## config.mk

```make
export PLATFORM = ihp-sg13g2
export DESIGN_NAME = ym3438_write_sched
export DESIGN_NICKNAME = d
export VERILOG_FILES = /design/src/rtl/ym3438_write_sched.sv
export SDC_FILE = /design/constraint.sdc
export NUM_CORES = 1
export LEC_CHECK = 0
export ABC_AREA = 1
export BUFFER_PORTS_ARGS = -buffer_cell sg13g2_buf_2
export CAP_MARGIN = 40
export CORE_MARGIN = 20
export CORE_UTILIZATION = 29
export DETAILED_ROUTE_END_ITERATION = 16
export SYNTH_ARGS = -nofsm -noshare
export SYNTH_HDL_FRONTEND = slang
export SYNTH_SLANG_ARGS = --single-unit
```

## constraint.sdc

```tcl
create_clock -name MCLK -period 1.7 [get_ports MCLK]
set_input_delay 0.17 -clock MCLK [delete_from_list [all_inputs] [get_ports MCLK]]
set_output_delay 0.17 -clock MCLK [all_outputs]
set_load 0.005 [all_outputs]
```

## src/rtl/ym3438_write_sched.sv

```systemverilog
// Host-side register-write scheduler for the YM3438 core.
// Buffers (bank, addr, data) requests in a FIFO and replays them onto the
// chip pins as an address phase (skipped on an address-cache hit), a data
// phase, and a post-write busy wait.
module ym3438_write_sched #(
  parameter int unsigned FIFO_DEPTH  = 4,
  parameter int unsigned WR_CYCLES   = 2,
  parameter int unsigned ADDR_GAP    = 2,
  parameter int unsigned BUSY_CYCLES = 96
) (
  input  logic                          MCLK,
  input  logic                          IC,
  input  logic                          req_valid,
  output logic                          req_ready,
  input  logic                          req_bank,
  input  logic [7:0]                    req_addr,
  input  logic [7:0]                    req_data,
  output logic                          YM_CS,
  output logic                          YM_WR,
  output logic                          YM_RD,
  output logic [1:0]                    YM_ADDRESS,
  output logic [7:0]                    YM_DATA,
  output logic                          busy,
  output logic [$clog2(FIFO_DEPTH):0]   fifo_count
);

  localparam int unsigned AW    = $clog2(FIFO_DEPTH);
  localparam int unsigned MAX_A = (WR_CYCLES > ADDR_GAP) ? WR_CYCLES : ADDR_GAP;
  localparam int unsigned MAX_N = (MAX_A > BUSY_CYCLES) ? MAX_A : BUSY_CYCLES;
  localparam int unsigned CW    = $clog2(MAX_N) + 1;

  localparam logic [AW:0]   DEPTH_C   = FIFO_DEPTH[AW:0];
  localparam logic [CW-1:0] WR_LOAD   = CW'(WR_CYCLES - 1);
  localparam logic [CW-1:0] GAP_LOAD  = CW'(ADDR_GAP - 1);
  localparam logic [CW-1:0] BUSY_LOAD = CW'(BUSY_CYCLES - 1);

  typedef enum logic [2:0] {IDLE, A_SET, A_WR, A_GAP, D_SET, D_WR, D_WAIT} state_t;

  // FIFO storage: {bank, addr, data}
  logic [16:0]   mem [FIFO_DEPTH];
  logic [AW-1:0] wr_ptr, rd_ptr;
  logic [AW:0]   count;
  logic          push, pop;
  logic [16:0]   head;

  state_t        state, state_nxt;
  logic [CW-1:0] cnt, cnt_nxt;
  logic          wk_bank;
  logic [7:0]    wk_addr, wk_data;
  logic          cache_valid, cache_load, cache_hit;
  logic [8:0]    cache_key;
  logic          cs_nxt, wr_nxt;
  logic [1:0]    addr_nxt;
  logic [7:0]    data_nxt;

  assign req_ready  = (count < DEPTH_C);
  assign push       = req_valid & req_ready;
  assign head       = mem[rd_ptr];
  assign fifo_count = count;
  assign busy       = (count != '0) || (state != IDLE);
  assign YM_RD      = 1'b1;
  assign cache_hit  = cache_valid && (cache_key == head[16:8]);

  // FIFO payload write; storage needs no reset since occupancy is tracked by count
  always_ff @(posedge MCLK) begin
    if (push) mem[wr_ptr] <= {req_bank, req_addr, req_data};
  end

  // FIFO pointers and occupancy; push while full is refused through req_ready
  always_ff @(posedge MCLK or negedge IC) begin
    if (!IC) begin
      wr_ptr <= '0;
      rd_ptr <= '0;
      count  <= '0;
    end else begin
      if (push) wr_ptr <= wr_ptr + AW'(1);
      if (pop)  rd_ptr <= rd_ptr + AW'(1);
      case ({push, pop})
        2'b10:   count <= count + (AW+1)'(1);
        2'b01:   count <= count - (AW+1)'(1);
        default: count <= count;
      endcase
    end
  end

  // Next state, phase counter and next pin values; pins are registered so
  // each value is computed one cycle early from the state being entered
  always_comb begin
    state_nxt  = state;
    cnt_nxt    = (cnt != '0) ? cnt - CW'(1) : cnt;
    pop        = 1'b0;
    cache_load = 1'b0;
    cs_nxt     = YM_CS;
    wr_nxt     = YM_WR;
    addr_nxt   = YM_ADDRESS;
    data_nxt   = YM_DATA;
    unique case (state)
      IDLE: begin
        if (count != '0) begin
          pop     = 1'b1;
          cnt_nxt = '0;
          cs_nxt  = 1'b0;
          wr_nxt  = 1'b1;
          if (cache_hit) begin
            state_nxt = D_SET;
            addr_nxt  = {head[16], 1'b1};
            data_nxt  = head[7:0];
          end else begin
            state_nxt = A_SET;
            addr_nxt  = {head[16], 1'b0};
            data_nxt  = head[15:8];
          end
        end
      end
      A_SET: begin
        state_nxt = A_WR;
        cnt_nxt   = WR_LOAD;
        wr_nxt    = 1'b0;
      end
      A_WR: begin
        if (cnt == '0) begin
          state_nxt  = A_GAP;
          cnt_nxt    = GAP_LOAD;
          cs_nxt     = 1'b1;
          wr_nxt     = 1'b1;
          cache_load = 1'b1;
        end
      end
      A_GAP: begin
        if (cnt == '0) begin
          state_nxt = D_SET;
          cnt_nxt   = '0;
          cs_nxt    = 1'b0;
          addr_nxt  = {wk_bank, 1'b1};
          data_nxt  = wk_data;
        end
      end
      D_SET: begin
        state_nxt = D_WR;
        cnt_nxt   = WR_LOAD;
        wr_nxt    = 1'b0;
      end
      D_WR: begin
        if (cnt == '0) begin
          state_nxt = D_WAIT;
          cnt_nxt   = BUSY_LOAD;
          cs_nxt    = 1'b1;
          wr_nxt    = 1'b1;
        end
      end
      D_WAIT: begin
        if (cnt == '0) state_nxt = IDLE;
      end
      default: state_nxt = IDLE;
    endcase
  end

  // State, counter, working register, address cache and pin registers
  always_ff @(posedge MCLK or negedge IC) begin
    if (!IC) begin
      state       <= IDLE;
      cnt         <= '0;
      wk_bank     <= 1'b0;
      wk_addr     <= '0;
      wk_data     <= '0;
      cache_valid <= 1'b0;
      cache_key   <= '0;
      YM_CS       <= 1'b1;
      YM_WR       <= 1'b1;
      YM_ADDRESS  <= '0;
      YM_DATA     <= '0;
    end else begin
      state      <= state_nxt;
      cnt        <= cnt_nxt;
      YM_CS      <= cs_nxt;
      YM_WR      <= wr_nxt;
      YM_ADDRESS <= addr_nxt;
      YM_DATA    <= data_nxt;
      if (pop) begin
        wk_bank <= head[16];
        wk_addr <= head[15:8];
        wk_data <= head[7:0];
      end
      if (cache_load) begin
        cache_valid <= 1'b1;
        cache_key   <= {wk_bank, wk_addr};
      end
    end
  end

endmodule

```

==> results of run 1 <==
## sequential cells by signal (all words and copies together) (netlist names), 3 cells and up
signal,cells
wk_addr,8
mem,68
state,3
YM_DATA,8
wk_data,8
fifo_count,3
cache_key,9
cnt,8
## synth_stat cells, drive strengths merged
cell,n
a21o,2
a21oi,49
a22oi,8
and2,1
buf,41
dfrbpq,125
inv,60
mux2,5
nand2,202
nand2b,6
nand3,39
nand3b,1
nor2,31
nor3,2
nor4,1
o21ai,98
or2,1
tiehi,1
xnor2,5
xor2,4
## metal layers
layer | global-route usage | vias to the layer above | part of all wire
Metal3 | 0.0866 | 45 | 0.49
Metal4 | 0 | 0 | 0.016
Metal2 | 0.106 | 2053 | 0.49
Metal5 | 0 | - | 0
Metal1 | - | 2607 | -
## power by group through the flow
| stage | sequential [uW] | clock [uW] | combinational [uW] |
|---|---|---|---|
| 2_1_floorplan | 3970 | 0 | 27.2 |
| 3_3_place_gp | 3970 | 0 | 69.5 |
| 3_5_place_dp | 3970 | 0 | 69.9 |
| 4_1_cts | 3940 | 3930 | 70.1 |
| 5_1_grt | 3940 | 4090 | 82.6 |
| 6_report | 3940 | 3880 | 70.8 |
## worst max-delay path: cells and delay by family (launching register included)
family / cells / cell delay [ns]
flops: 1 / 0.25
simple gates: 13 / 0.80
buf+inv: 3 / 0.43
## timing repair
action                                  CTS  global route
setup buffers                             0             4
endpoints found under the setup margin    0             8
resized for setup                         0             2
## worst max path at each step
stage	cells past startpoint	slack [ns]	start	endpoint
after floorplan	15	0.36	rd_ptr[0]$_DFFE_PN0P_	YM_DATA[5]$_DFFE_PN0P_
after global placement	12	0.14	cnt[0]$_DFF_PN0_	YM_DATA[7]$_DFFE_PN0P_
after detailed placement	12	0.09	cnt[0]$_DFF_PN0_	YM_DATA[7]$_DFFE_PN0P_
after CTS	12	0.06	cnt[0]$_DFF_PN0_	YM_DATA[7]$_DFFE_PN0P_
after global routing	16	0.004	rd_ptr[0]$_DFFE_PN0P_	YM_DATA[5]$_DFFE_PN0P_
final	16	0.11	rd_ptr[0]$_DFFE_PN0P_	YM_DATA[5]$_DFFE_PN0P_
## layout make-up
| cell class | instances | share of cell area |
|---|---|---|
| clock buffers | 49 | 0.112 |
| clock inverters | 3 | 0.00122 |
| inverters | 60 | 0.0264 |
| multi-input cells | 455 | 0.301 |
| flip-flops and latches | 125 | 0.457 |
| tie cells | 69 | 0.0374 |
| repair buffers | 103 | 0.0642 |
## cell families after synthesis
group | synth area share
other | 0.000659
and+or+nand+nor | 0.210
muxes | 0.00824
buffers and inverters | 0.0774
AOI/OAI and AO/OA | 0.136
xor gates and xnor gates | 0.0119
DFF | 0.556
## per-stage QoR
step | instance area [sq um] | hold slack [ns] | util
floorplan | 11500 | 0.263 | -
global placement | 11800 | 0.278 | 0.322
detailed placement | 11800 | 0.280 | 0.322
CTS | 13300 | 0.0117 | 0.363
global route | 13400 | 0.0123 | 0.364
finish | 13400 | 0.0357 | 0.364
==> run_results.csv, run 1 <==
group,metric,value,unit
finish,fill_cells,2334,
place,io_buffers,36,
status,violations,"max-fanout violations",
worst_setup_path,cp.arrival,1.84,ns
finish,final_common_cell,"nand2_1",
worst_setup_path,cpPeakStageDelay,0.25,ns
finish,syn_to_final_growth,21.6,%
synthesis,synth.top_cell.area_share,0.556,
power,intPower,6750,uW
power,p_sw_frac,0.145,
clock_tree,path_clk_slew,0.02,ns
die,ios,38,
power,combPwrFrac,0.009,
status,status,"finished, violations left",
die,die-area,55200,sq um
worst_setup_path,r2r-end,"YM_DATA[5]$_DFFE_PN0P_",
worst_hold_path,holdCritPathClass,"input port to asynchronous set/reset pin",
power,irDropWorstVdd,11800,uV
clock_tree,cts_buffers,49,
clock_tree,cts.hold.buffers_added,0,
place,routabilityCongestion,0.477,
route,first_pass_iters,4,
timing,period_needed,1.59,ns
power,p_seq_frac,0.500,
clock_tree,cts_max_level,5,
timing,skew,0.00570,ns
synthesis,syn_area,11000,sq um
route,dr_wl_metal4,311,microns
clock_tree,cts_tree,"done",
die,taps,0,
finish,seqCellArea,6120,sq um
timing,final.setup.worst_slack,0.111,ns
worst_setup_path,start_kind,"flop",
place,hpwlAfterDp,14400,microns
route,drtAntennaViolNets,0,
worst_setup_path,worst_path_most_repeated_cell,"nand2_1",
route,vias,4705,
die,core_area,36700,sq um
grt,grtUsageTotal,0.0478,
timing,setup_viol,0,
clock_tree,clk_latency,0.37,ns
grt,antenna_found_initial,0,
timing,drv_fanout,1,
place,dp_slack,0.0949,ns
clock_tree,cts_root_buf,"buf_8",
grt,grt_overflow,0,
route,wl_metal3,9400,microns
place,dp.cells,808,
finish,multi_input_area,4030,sq um
route,wire_per_inst,22.1,microns
grt,grt_pass1_wl,30200,microns
timing,fmax,0.629,GHz
synthesis,synth_cells,682,
synthesis,yosys-top-cells-area,"dfrbpq_1, nand2_1, o21ai_1",
grt,grt_pass1_vias,4971,
worst_setup_path,reg2reg_from,"rd_ptr[0]$_DFFE_PN0P_",
timing,finalSetupTns,0,ns
timing,slew_viol_final,0,
route,totalWireLength,19100,microns
timing,period_share,0.935,
run,max_cap_violations,0,
synthesis,ys_ff_latch,125,
clock_tree,clock_path_buffers,3,
timing,relSlewSlack,0.837,
worst_setup_path,crit_path_max_fanout,7,
power,p_clk_frac,0.491,
route,drtIter0Drc,191,
synthesis,postSynthAreaPerCell,16.1,sq um
synthesis,synth-seq-area-share,0.556,
synthesis,synth_cell_types,31,
finish,finalNonFillerCells,864,
route,wl_metal2,9400,microns
finish,layout-drive-gt1-share,0.178,
worst_setup_path,cp-end-kind,"flop",
clock_tree,cts.sinks,125,
die,die_h,235,microns
timing,hold_violations,0,
power,p_per_area,589,nW/um^2
die,fp.dieW,235,microns
finish,num-nets-final,883,
worst_setup_path,reg2regPathDepth,16,
finish,final_cell_mix,"nand2_1, dfrbpq_1, o21ai_1",
die,rows,50,
worst_setup_path,r2r_slack,0.11,ns
worst_setup_path,worst_path_max_delay_cell,"dfrbpq_1",
worst_setup_path,cp_cell_sequence,"buf_1, buf_2, nand2_1, nand3_1, nand2_2, nand2_1, nand2_1, nor2_1, nand2_1, nor2_2, nand2_2, buf_4, nand2_2, nand3_1, nand2_1, nand2_2",
worst_setup_path,required,1.95,ns
grt,grt_max_degree,17,
die,start_util,0.300,
route,via_per_inst,5.45,
finish,num_antenna_cells,0,
timing,worstMarginPinSlew,0.407,ns
power,p_switching,1140,uW
synthesis,synth_top_area_cell,"dfrbpq_1",
worst_setup_path,path_class,"flop to flop",
route,drc_errors,0,
power,p_leak,1.53,uW
power,finalPower,7890,uW
synthesis,synth_warnings,1,
timing,rsz0062_at_grt,"false",
(Power assumes the default switching activity.)
==> inputs of run 2 (changes only) <==
==> constraint.sdc (replaced) <==
create_clock -name MCLK -period 2.1 [get_ports MCLK]
set_input_delay 0.21 -clock MCLK [delete_from_list [all_inputs] [get_ports MCLK]]
set_output_delay 0.21 -clock MCLK [all_outputs]
set_load 0.005 [all_outputs]
==> run 2 against run 1 <==
Net effect: the run still ends with max-fanout violations unresolved; maximum frequency fell by 7.8%; largest cell class unchanged; sequential cell count did not move; register-to-register slack improved by 0.26 ns; first-iteration DRC count fell by 7.3%; wire length rose by 0.70%; sequential power fell by 19%; total power fell by 19%; clock-buffer cell count did not move.
==> run_results.csv, run 2 (synthesis gave the netlist of run 1 again) <==
group,metric,value,unit
worst_setup_path,start_kind,"flop",
timing,final.setup.worst_slack,0.376,ns
timing,slew_viol_final,0,
finish,syn_to_final_growth,20.6,%
clock_tree,cts.hold.buffers_added,0,
grt,grtUsageTotal,0.0485,
clock_tree,cts_buffers,49,
worst_setup_path,cp_cell_sequence,"buf_1, buf_1, a21oi_1, o21ai_1, nand2_2, xnor2_1, nor2_2, nand2_2, buf_1, nand2_2, nand3_1, nand2_1, nand2_2",
clock_tree,cts.sinks,125,
route,drtAntennaViolNets,0,
timing,finalSetupTns,0,ns
route,wire_per_inst,22.5,microns
power,intPower,5460,uW
clock_tree,path_clk_slew,0.02,ns
route,drc_errors,0,
route,via_per_inst,5.58,
finish,layout-drive-gt1-share,0.162,
worst_setup_path,worst-path-buf-inv,3,
worst_setup_path,cpPeakStageDelay,0.28,ns
power,p_per_area,481,nW/um^2
finish,num-nets-final,875,
die,die-area,55200,sq um
clock_tree,cts_resized,0,
worst_hold_path,holdCritPathClass,"input port to flop",
finish,top_register,"mem",
worst_setup_path,worst_path_most_repeated_cell,"nand2_2",
clock_tree,cts_tree,"done",
finish,num_antenna_cells,0,
timing,relSlewSlack,0.842,
timing,rsz0062_at_grt,"false",
clock_tree,cts_max_level,5,
finish,final_common_cell,"nand2_1",
power,p_leak,1.53,uW
grt,grt_pass1_wl,30900,microns
clock_tree,clk_latency,0.38,ns
timing,period_needed,1.72,ns
timing,worstMarginPinSlew,0.396,ns
grt,grt_pass1_vias,5121,
worst_setup_path,crit_family,"buffers and inverters",
power,p_sw_frac,0.145,
power,p_switching,927,uW
die,taps,0,
finish,final_cell_mix,"nand2_1, dfrbpq_1, o21ai_1",
timing,fmax,0.580,GHz
power,combPwrFrac,0.009,
worst_setup_path,path_class,"flop to flop",
grt,antenna_found_initial,0,
place,dp_slack,0.399,ns
clock_tree,cts_root_buf,"buf_8",
place,routabilityCongestion,0.477,
die,ios,38,
power,irDropWorstVdd,8930,uV
route,drtIter0Drc,177,
finish,largest_registers,"mem (68), cache_key (9)",
worst_setup_path,required,2.35,ns
grt,grt_max_degree,17,
run,max_cap_violations,0,
timing,drv_fanout,1,
grt,grt_overflow,0,
worst_setup_path,crit_path_max_fanout,8,
timing,skew,0.0201,ns
die,rows,50,
power,p_clk_frac,0.491,
route,totalWireLength,19200,microns
power,p_seq_frac,0.499,
die,fp.dieW,235,microns
status,violations,"max-fanout violations",
route,vias,4777,
timing,period_share,0.821,
die,core_area,36700,sq um
place,io_buffers,36,
timing,setup_viol,0,
worst_setup_path,worst_path_max_delay_cell,"dfrbpq_1",
route,first_pass_iters,4,
finish,utilization,0.362,
die,start_util,0.300,
worst_setup_path,cp-end-kind,"flop",
place,hpwlAfterDp,14500,microns
timing,hold_violations,0,
clock_tree,cts_setup_buffers,0,
finish,largest_register_ffs,68,
clock_tree,clock_path_buffers,3,
status,status,"finished, violations left",
die,die_h,235,microns
worst_setup_path,cp.arrival,1.97,ns
-- run 2: tightest hold or removal path, stage by stage --
cell and delay [ns]:
buf_2 0.06, inv_1 0.07, o21ai_1 0.07
-- run 2: cell type report --
| cell class | count | area [sq um] |
|---|---|---|
| clock buffer | 49 | 1500 |
| clock inverter | 3 | 16.3 |
| fill | 2378 | 23500 |
| inverter | 60 | 354 |
| multi-input combinational | 455 | 4030 |
| sequential | 125 | 6120 |
| tie | 69 | 501 |
| timing repair buffer | 95 | 758 |
-- run 2: final timing paths --
| path | start | endpoint | slack (ns) | cells past startpoint |
|---|---|---|---|---|
| max | rd_ptr[0]$_DFFE_PN0P_ | YM_DATA[5]$_DFFE_PN0P_ | 0.38 | 13 |
| min | req_addr[5] | mem[2][13]$_DFFE_PP_ | 0.07 | 3 |
| max reg2reg | rd_ptr[0]$_DFFE_PN0P_ | YM_DATA[5]$_DFFE_PN0P_ | 0.38 | 13 |
| min reg2reg | YM_ADDRESS[1]$_DFFE_PN0P_ | YM_ADDRESS[1]$_DFFE_PN0P_ | 0.29 | 2 |
| max in group asynchronous | IC | cache_key[5]$_DFFE_PN0P_ | 1.45 | 3 |
| min in group asynchronous | IC | cache_key[7]$_DFFE_PN0P_ | 0.08 | 1 |
-- run 2: per-layer routing --
metal | GRT usage | wire [microns]
Metal3 | 0.0876 | 9580
Metal5 | 0 | 0
Metal2 | 0.108 | 9400
Metal4 | 0 | 254
-- run 2: through the flow --
stage | instance area, sq um | hold slack [ns] | cells | total power (uW)
floorplan | 11500 | 0.263 | 750 | 3240
global placement | 11800 | 0.277 | 804 | 3270
detailed placement | 11800 | 0.282 | 804 | 3270
CTS | 13300 | 0.0616 | 856 | 6420
global route | 13300 | 0.0327 | 856 | 6560
finish | 13300 | 0.0667 | 856 | 6390
-- run 2: power groups by stage --
stage	registers (uW)	logic, uW	clock network, uW
after detailed placement	3210	58.1	0
final	3190	58.5	3140
after global placement	3210	57.6	0
after global routing	3190	68.3	3300
after floorplan	3220	22.0	0
after CTS	3190	58.4	3170
==> inputs of run 3 (changes only) <==
--- a/config.mk
+++ b/config.mk
@@ -5,7 +5,7 @@
 export SDC_FILE = /design/constraint.sdc
 export NUM_CORES = 1
 export LEC_CHECK = 0
-export ABC_AREA = 1
+export ABC_AREA = 0
 export BUFFER_PORTS_ARGS = -buffer_cell sg13g2_buf_2
 export CAP_MARGIN = 40
 export CORE_MARGIN = 20
==> constraint.sdc (replaced) <==
create_clock -name MCLK -period 1.7 [get_ports MCLK]
set_input_delay 0.17 -clock MCLK [delete_from_list [all_inputs] [get_ports MCLK]]
set_output_delay 0.17 -clock MCLK [all_outputs]
set_load 0.005 [all_outputs]
==> run 3 against run 2 <==
Net effect: sequential share of layout area increased by 0.59 points; worst setup slack got worse by 0.25 ns; maximum frequency increased by 9.5%; the flow still finishes with violations (max-fanout violations); highest routed layer unchanged; area after synthesis decreased by 3.3%; die area decreased by 2.8%; global-route usage decreased by 0.15 points; first-iteration DRC count decreased by 28%; non-clock buffer count decreased by 1; sequential power increased by 24%; total power increased by 24%.
==> run_results.csv, run 3 <==
group,metric,value,unit
clock_tree,cts.sinks,125,
synthesis,postSynthAreaPerCell,23.7,sq um
place,dp_slack,0.0702,ns
power,finalPower,7930,uW
route,drc_errors,0,
place,dp.cells,570,
synthesis,synth_most_common_cell,"dfrbpq_1",
die,start_util,0.301,
route,vias,3824,
timing,period_needed,1.57,ns
timing,period_share,0.926,
worst_setup_path,cpPeakStageDelay,0.28,ns
finish,fill_cells,2120,
clock_tree,cts_max_level,5,
place,routabilityCongestion,0.495,
worst_setup_path,crit_family,"simple AND/OR/NAND/NOR gates",
power,combPwrFrac,0.011,
die,core_area,35400,sq um
synthesis,ys_ff_latch,125,
route,drtAntennaViolNets,0,
worst_setup_path,worst_path_max_delay_cell,"mux4_1",
worst_setup_path,cp.arrival,1.82,ns
timing,relSlewSlack,0.841,
route,wire_per_inst,29.2,microns
synthesis,synth_cell_types,35,
timing,hold_violations,0,
synthesis,syn_area,10600,sq um
power,p_leak,1.49,uW
place,hpwlAfterDp,13800,microns
timing,drv_fanout,1,
timing,slew_viol_final,0,
synthesis,synth_top_area_cell,"dfrbpq_1",
power,p_sw_frac,0.146,
finish,top_register,"mem",
power,intPower,6770,uW
worst_setup_path,crit_path_max_fanout,8,
worst_setup_path,start_kind,"flop",
clock_tree,path_clk_slew,0.02,ns
timing,final.setup.worst_slack,0.125,ns
synthesis,synth-main-ff-cell,"dfrbpq_1",
timing,skew,0.00996,ns
die,fp.dieW,232,microns
power,p_seq_frac,0.499,
clock_tree,cts_tree,"done",
finish,seqCellArea,6130,sq um
timing,setup_viol,0,
synthesis,synth.top_cell.area_share,0.575,
die,rows,49,
route,first_pass_iters,4,
timing,rsz0062_at_grt,"false",
power,p_switching,1160,uW
grt,grt_pass1_wl,29000,microns
run,max_cap_violations,0,
finish,num-nets-final,649,
finish,num_antenna_cells,0,
place,io_buffers,36,
clock_tree,clk_latency,0.37,ns
finish,final_common_cell,"dfrbpq_1",
die,die-area,53600,sq um
status,violations,"max-fanout violations",
finish,multi_input_area,4080,sq um
finish,layout-drive-gt1-share,0.170,
synthesis,yosys-top-cells-area,"dfrbpq_1, mux2_1, mux4_1",
die,taps,0,
worst_setup_path,path_class,"flop to flop",
finish,final_cell_mix,"dfrbpq_1, mux2_1, tiehi",
grt,grt_pass1_vias,4244,
route,via_per_inst,6.07,
grt,antenna_found_initial,0,
synthesis,synth_cells,450,
grt,grt_overflow,0,
finish,syn_to_final_growth,23.3,%
timing,finalSetupTns,0,ns
worst_setup_path,worst-path-buf-inv,2,
clock_tree,cts_buffers,49,
die,die_h,232,microns
clock_tree,cts_root_buf,"buf_8",
power,irDropWorstVdd,21200,uV
finish,largest_register_ffs,68,
power,p_per_area,604,nW/um^2
synthesis,synth_common_cells,"dfrbpq_1, mux2_1, nand2_1",
die,ios,38,
synthesis,synth_warnings,1,
finish,largest_registers,"mem (68), cache_key (9)",
timing,finalHoldWorstSlack,0.0258,ns
worst_setup_path,cp-end-kind,"flop",
route,totalWireLength,18400,microns
power,p_clk_frac,0.490,
worst_hold_path,holdCritPathClass,"input port to flop",
clock_tree,clock_path_buffers,3,
worst_setup_path,cp_cell_sequence,"buf_8, mux4_1, xnor2_1, nand3_1, or4_1, buf_1, o21ai_1, a21o_1",
grt,grtUsageTotal,0.0470,
status,status,"finished, violations left",
worst_setup_path,required,1.95,ns
grt,grt_max_degree,17,
synthesis,synth-seq-area-share,0.575,
timing,worstMarginPinSlew,0.400,ns
finish,finalNonFillerCells,630,
timing,fmax,0.635,GHz
route,drtIter0Drc,128,
==> run 3: cell families after synthesis <==
family | after synthesis | synth area share
other | 1 | 0.000682
AOI/OAI and AO/OA | 47 | 0.0499
DFF | 125 | 0.575
buffers and inverters | 42 | 0.0407
and+or+nand+nor | 106 | 0.0878
muxes | 111 | 0.221
xor gates and xnor gates | 18 | 0.0245
==> run 3: layout make-up <==
| type | instances | area share |
|---|---|---|
| clock buffer | 49 | 0.115 |
| tie | 69 | 0.0382 |
| multi-input combinational | 282 | 0.311 |
| sequential | 125 | 0.467 |
| timing repair buffer | 94 | 0.0646 |
| inverter | 8 | 0.00346 |
| clock inverter | 3 | 0.00124 |
==> run 3: path summary, 6_finish.rpt <==
path | startpoint | end | slack, ns | cells after the start
max | rd_ptr[0]$_DFFE_PN0P_ | state[2]$_DFFE_PN0P_ | 0.13 | 8
min | req_data[3] | mem[3][3]$_DFFE_PP_ | 0.03 | 2
max reg2reg | rd_ptr[0]$_DFFE_PN0P_ | state[2]$_DFFE_PN0P_ | 0.13 | 8
min reg2reg | YM_ADDRESS[1]$_DFFE_PN0P_ | YM_ADDRESS[1]$_DFFE_PN0P_ | 0.28 | 2
max in group asynchronous | IC | YM_DATA[5]$_DFFE_PN0P_ | 1.13 | 3
min in group asynchronous | IC | YM_ADDRESS[1]$_DFFE_PN0P_ | 0.04 | 1
==> run 3: repair_timing <==
action                                 in CTS  in global routing
setup endpoints to repair                   0                 10
setup buffers                               0                  2
hold buffers                                4                  2
resized for setup                           0                  3
endpoints found under the hold margin       8                  8
==> run 3: worst reg2reg max path, delay by kind of cell, from the launching register on <==
kind                      cells  stage delay, ns
xor gates and xnor gates      1            0.10
AOI/OAI and AO/OA             2            0.22
buffers and inverters         2            0.25
DFF                           1            0.22
muxes                         1            0.29
and+or+nand+nor               2            0.38
==> run 3: metal layers <==
| metal | routed length (microns) | GRT usage |
|---|---|---|
| Metal2 | 9780 | 0.111 |
| Metal3 | 8270 | 0.0789 |
| Metal4 | 330 | 0.00146 |
| Metal5 | 0 | 0 |
==> run 3: through the flow <==
stage	util	area (sq um)
finish	0.371	13100
global route	0.371	13100
CTS	0.369	13100
detailed placement	0.325	11500
global placement	0.325	11500
floorplan	-	11100
==> run 3: power groups by stage <==
| stage | combinational, uW | sequential [uW] | clock [uW] |
|---|---|---|---|
| global placement | 72.8 | 3990 | 0 |
| floorplan | 27.8 | 3980 | 0 |
| finish | 86.6 | 3960 | 3880 |
| detailed placement | 75.0 | 3990 | 0 |
| CTS | 81.7 | 3960 | 3920 |
| global route | 98.1 | 3960 | 4080 |
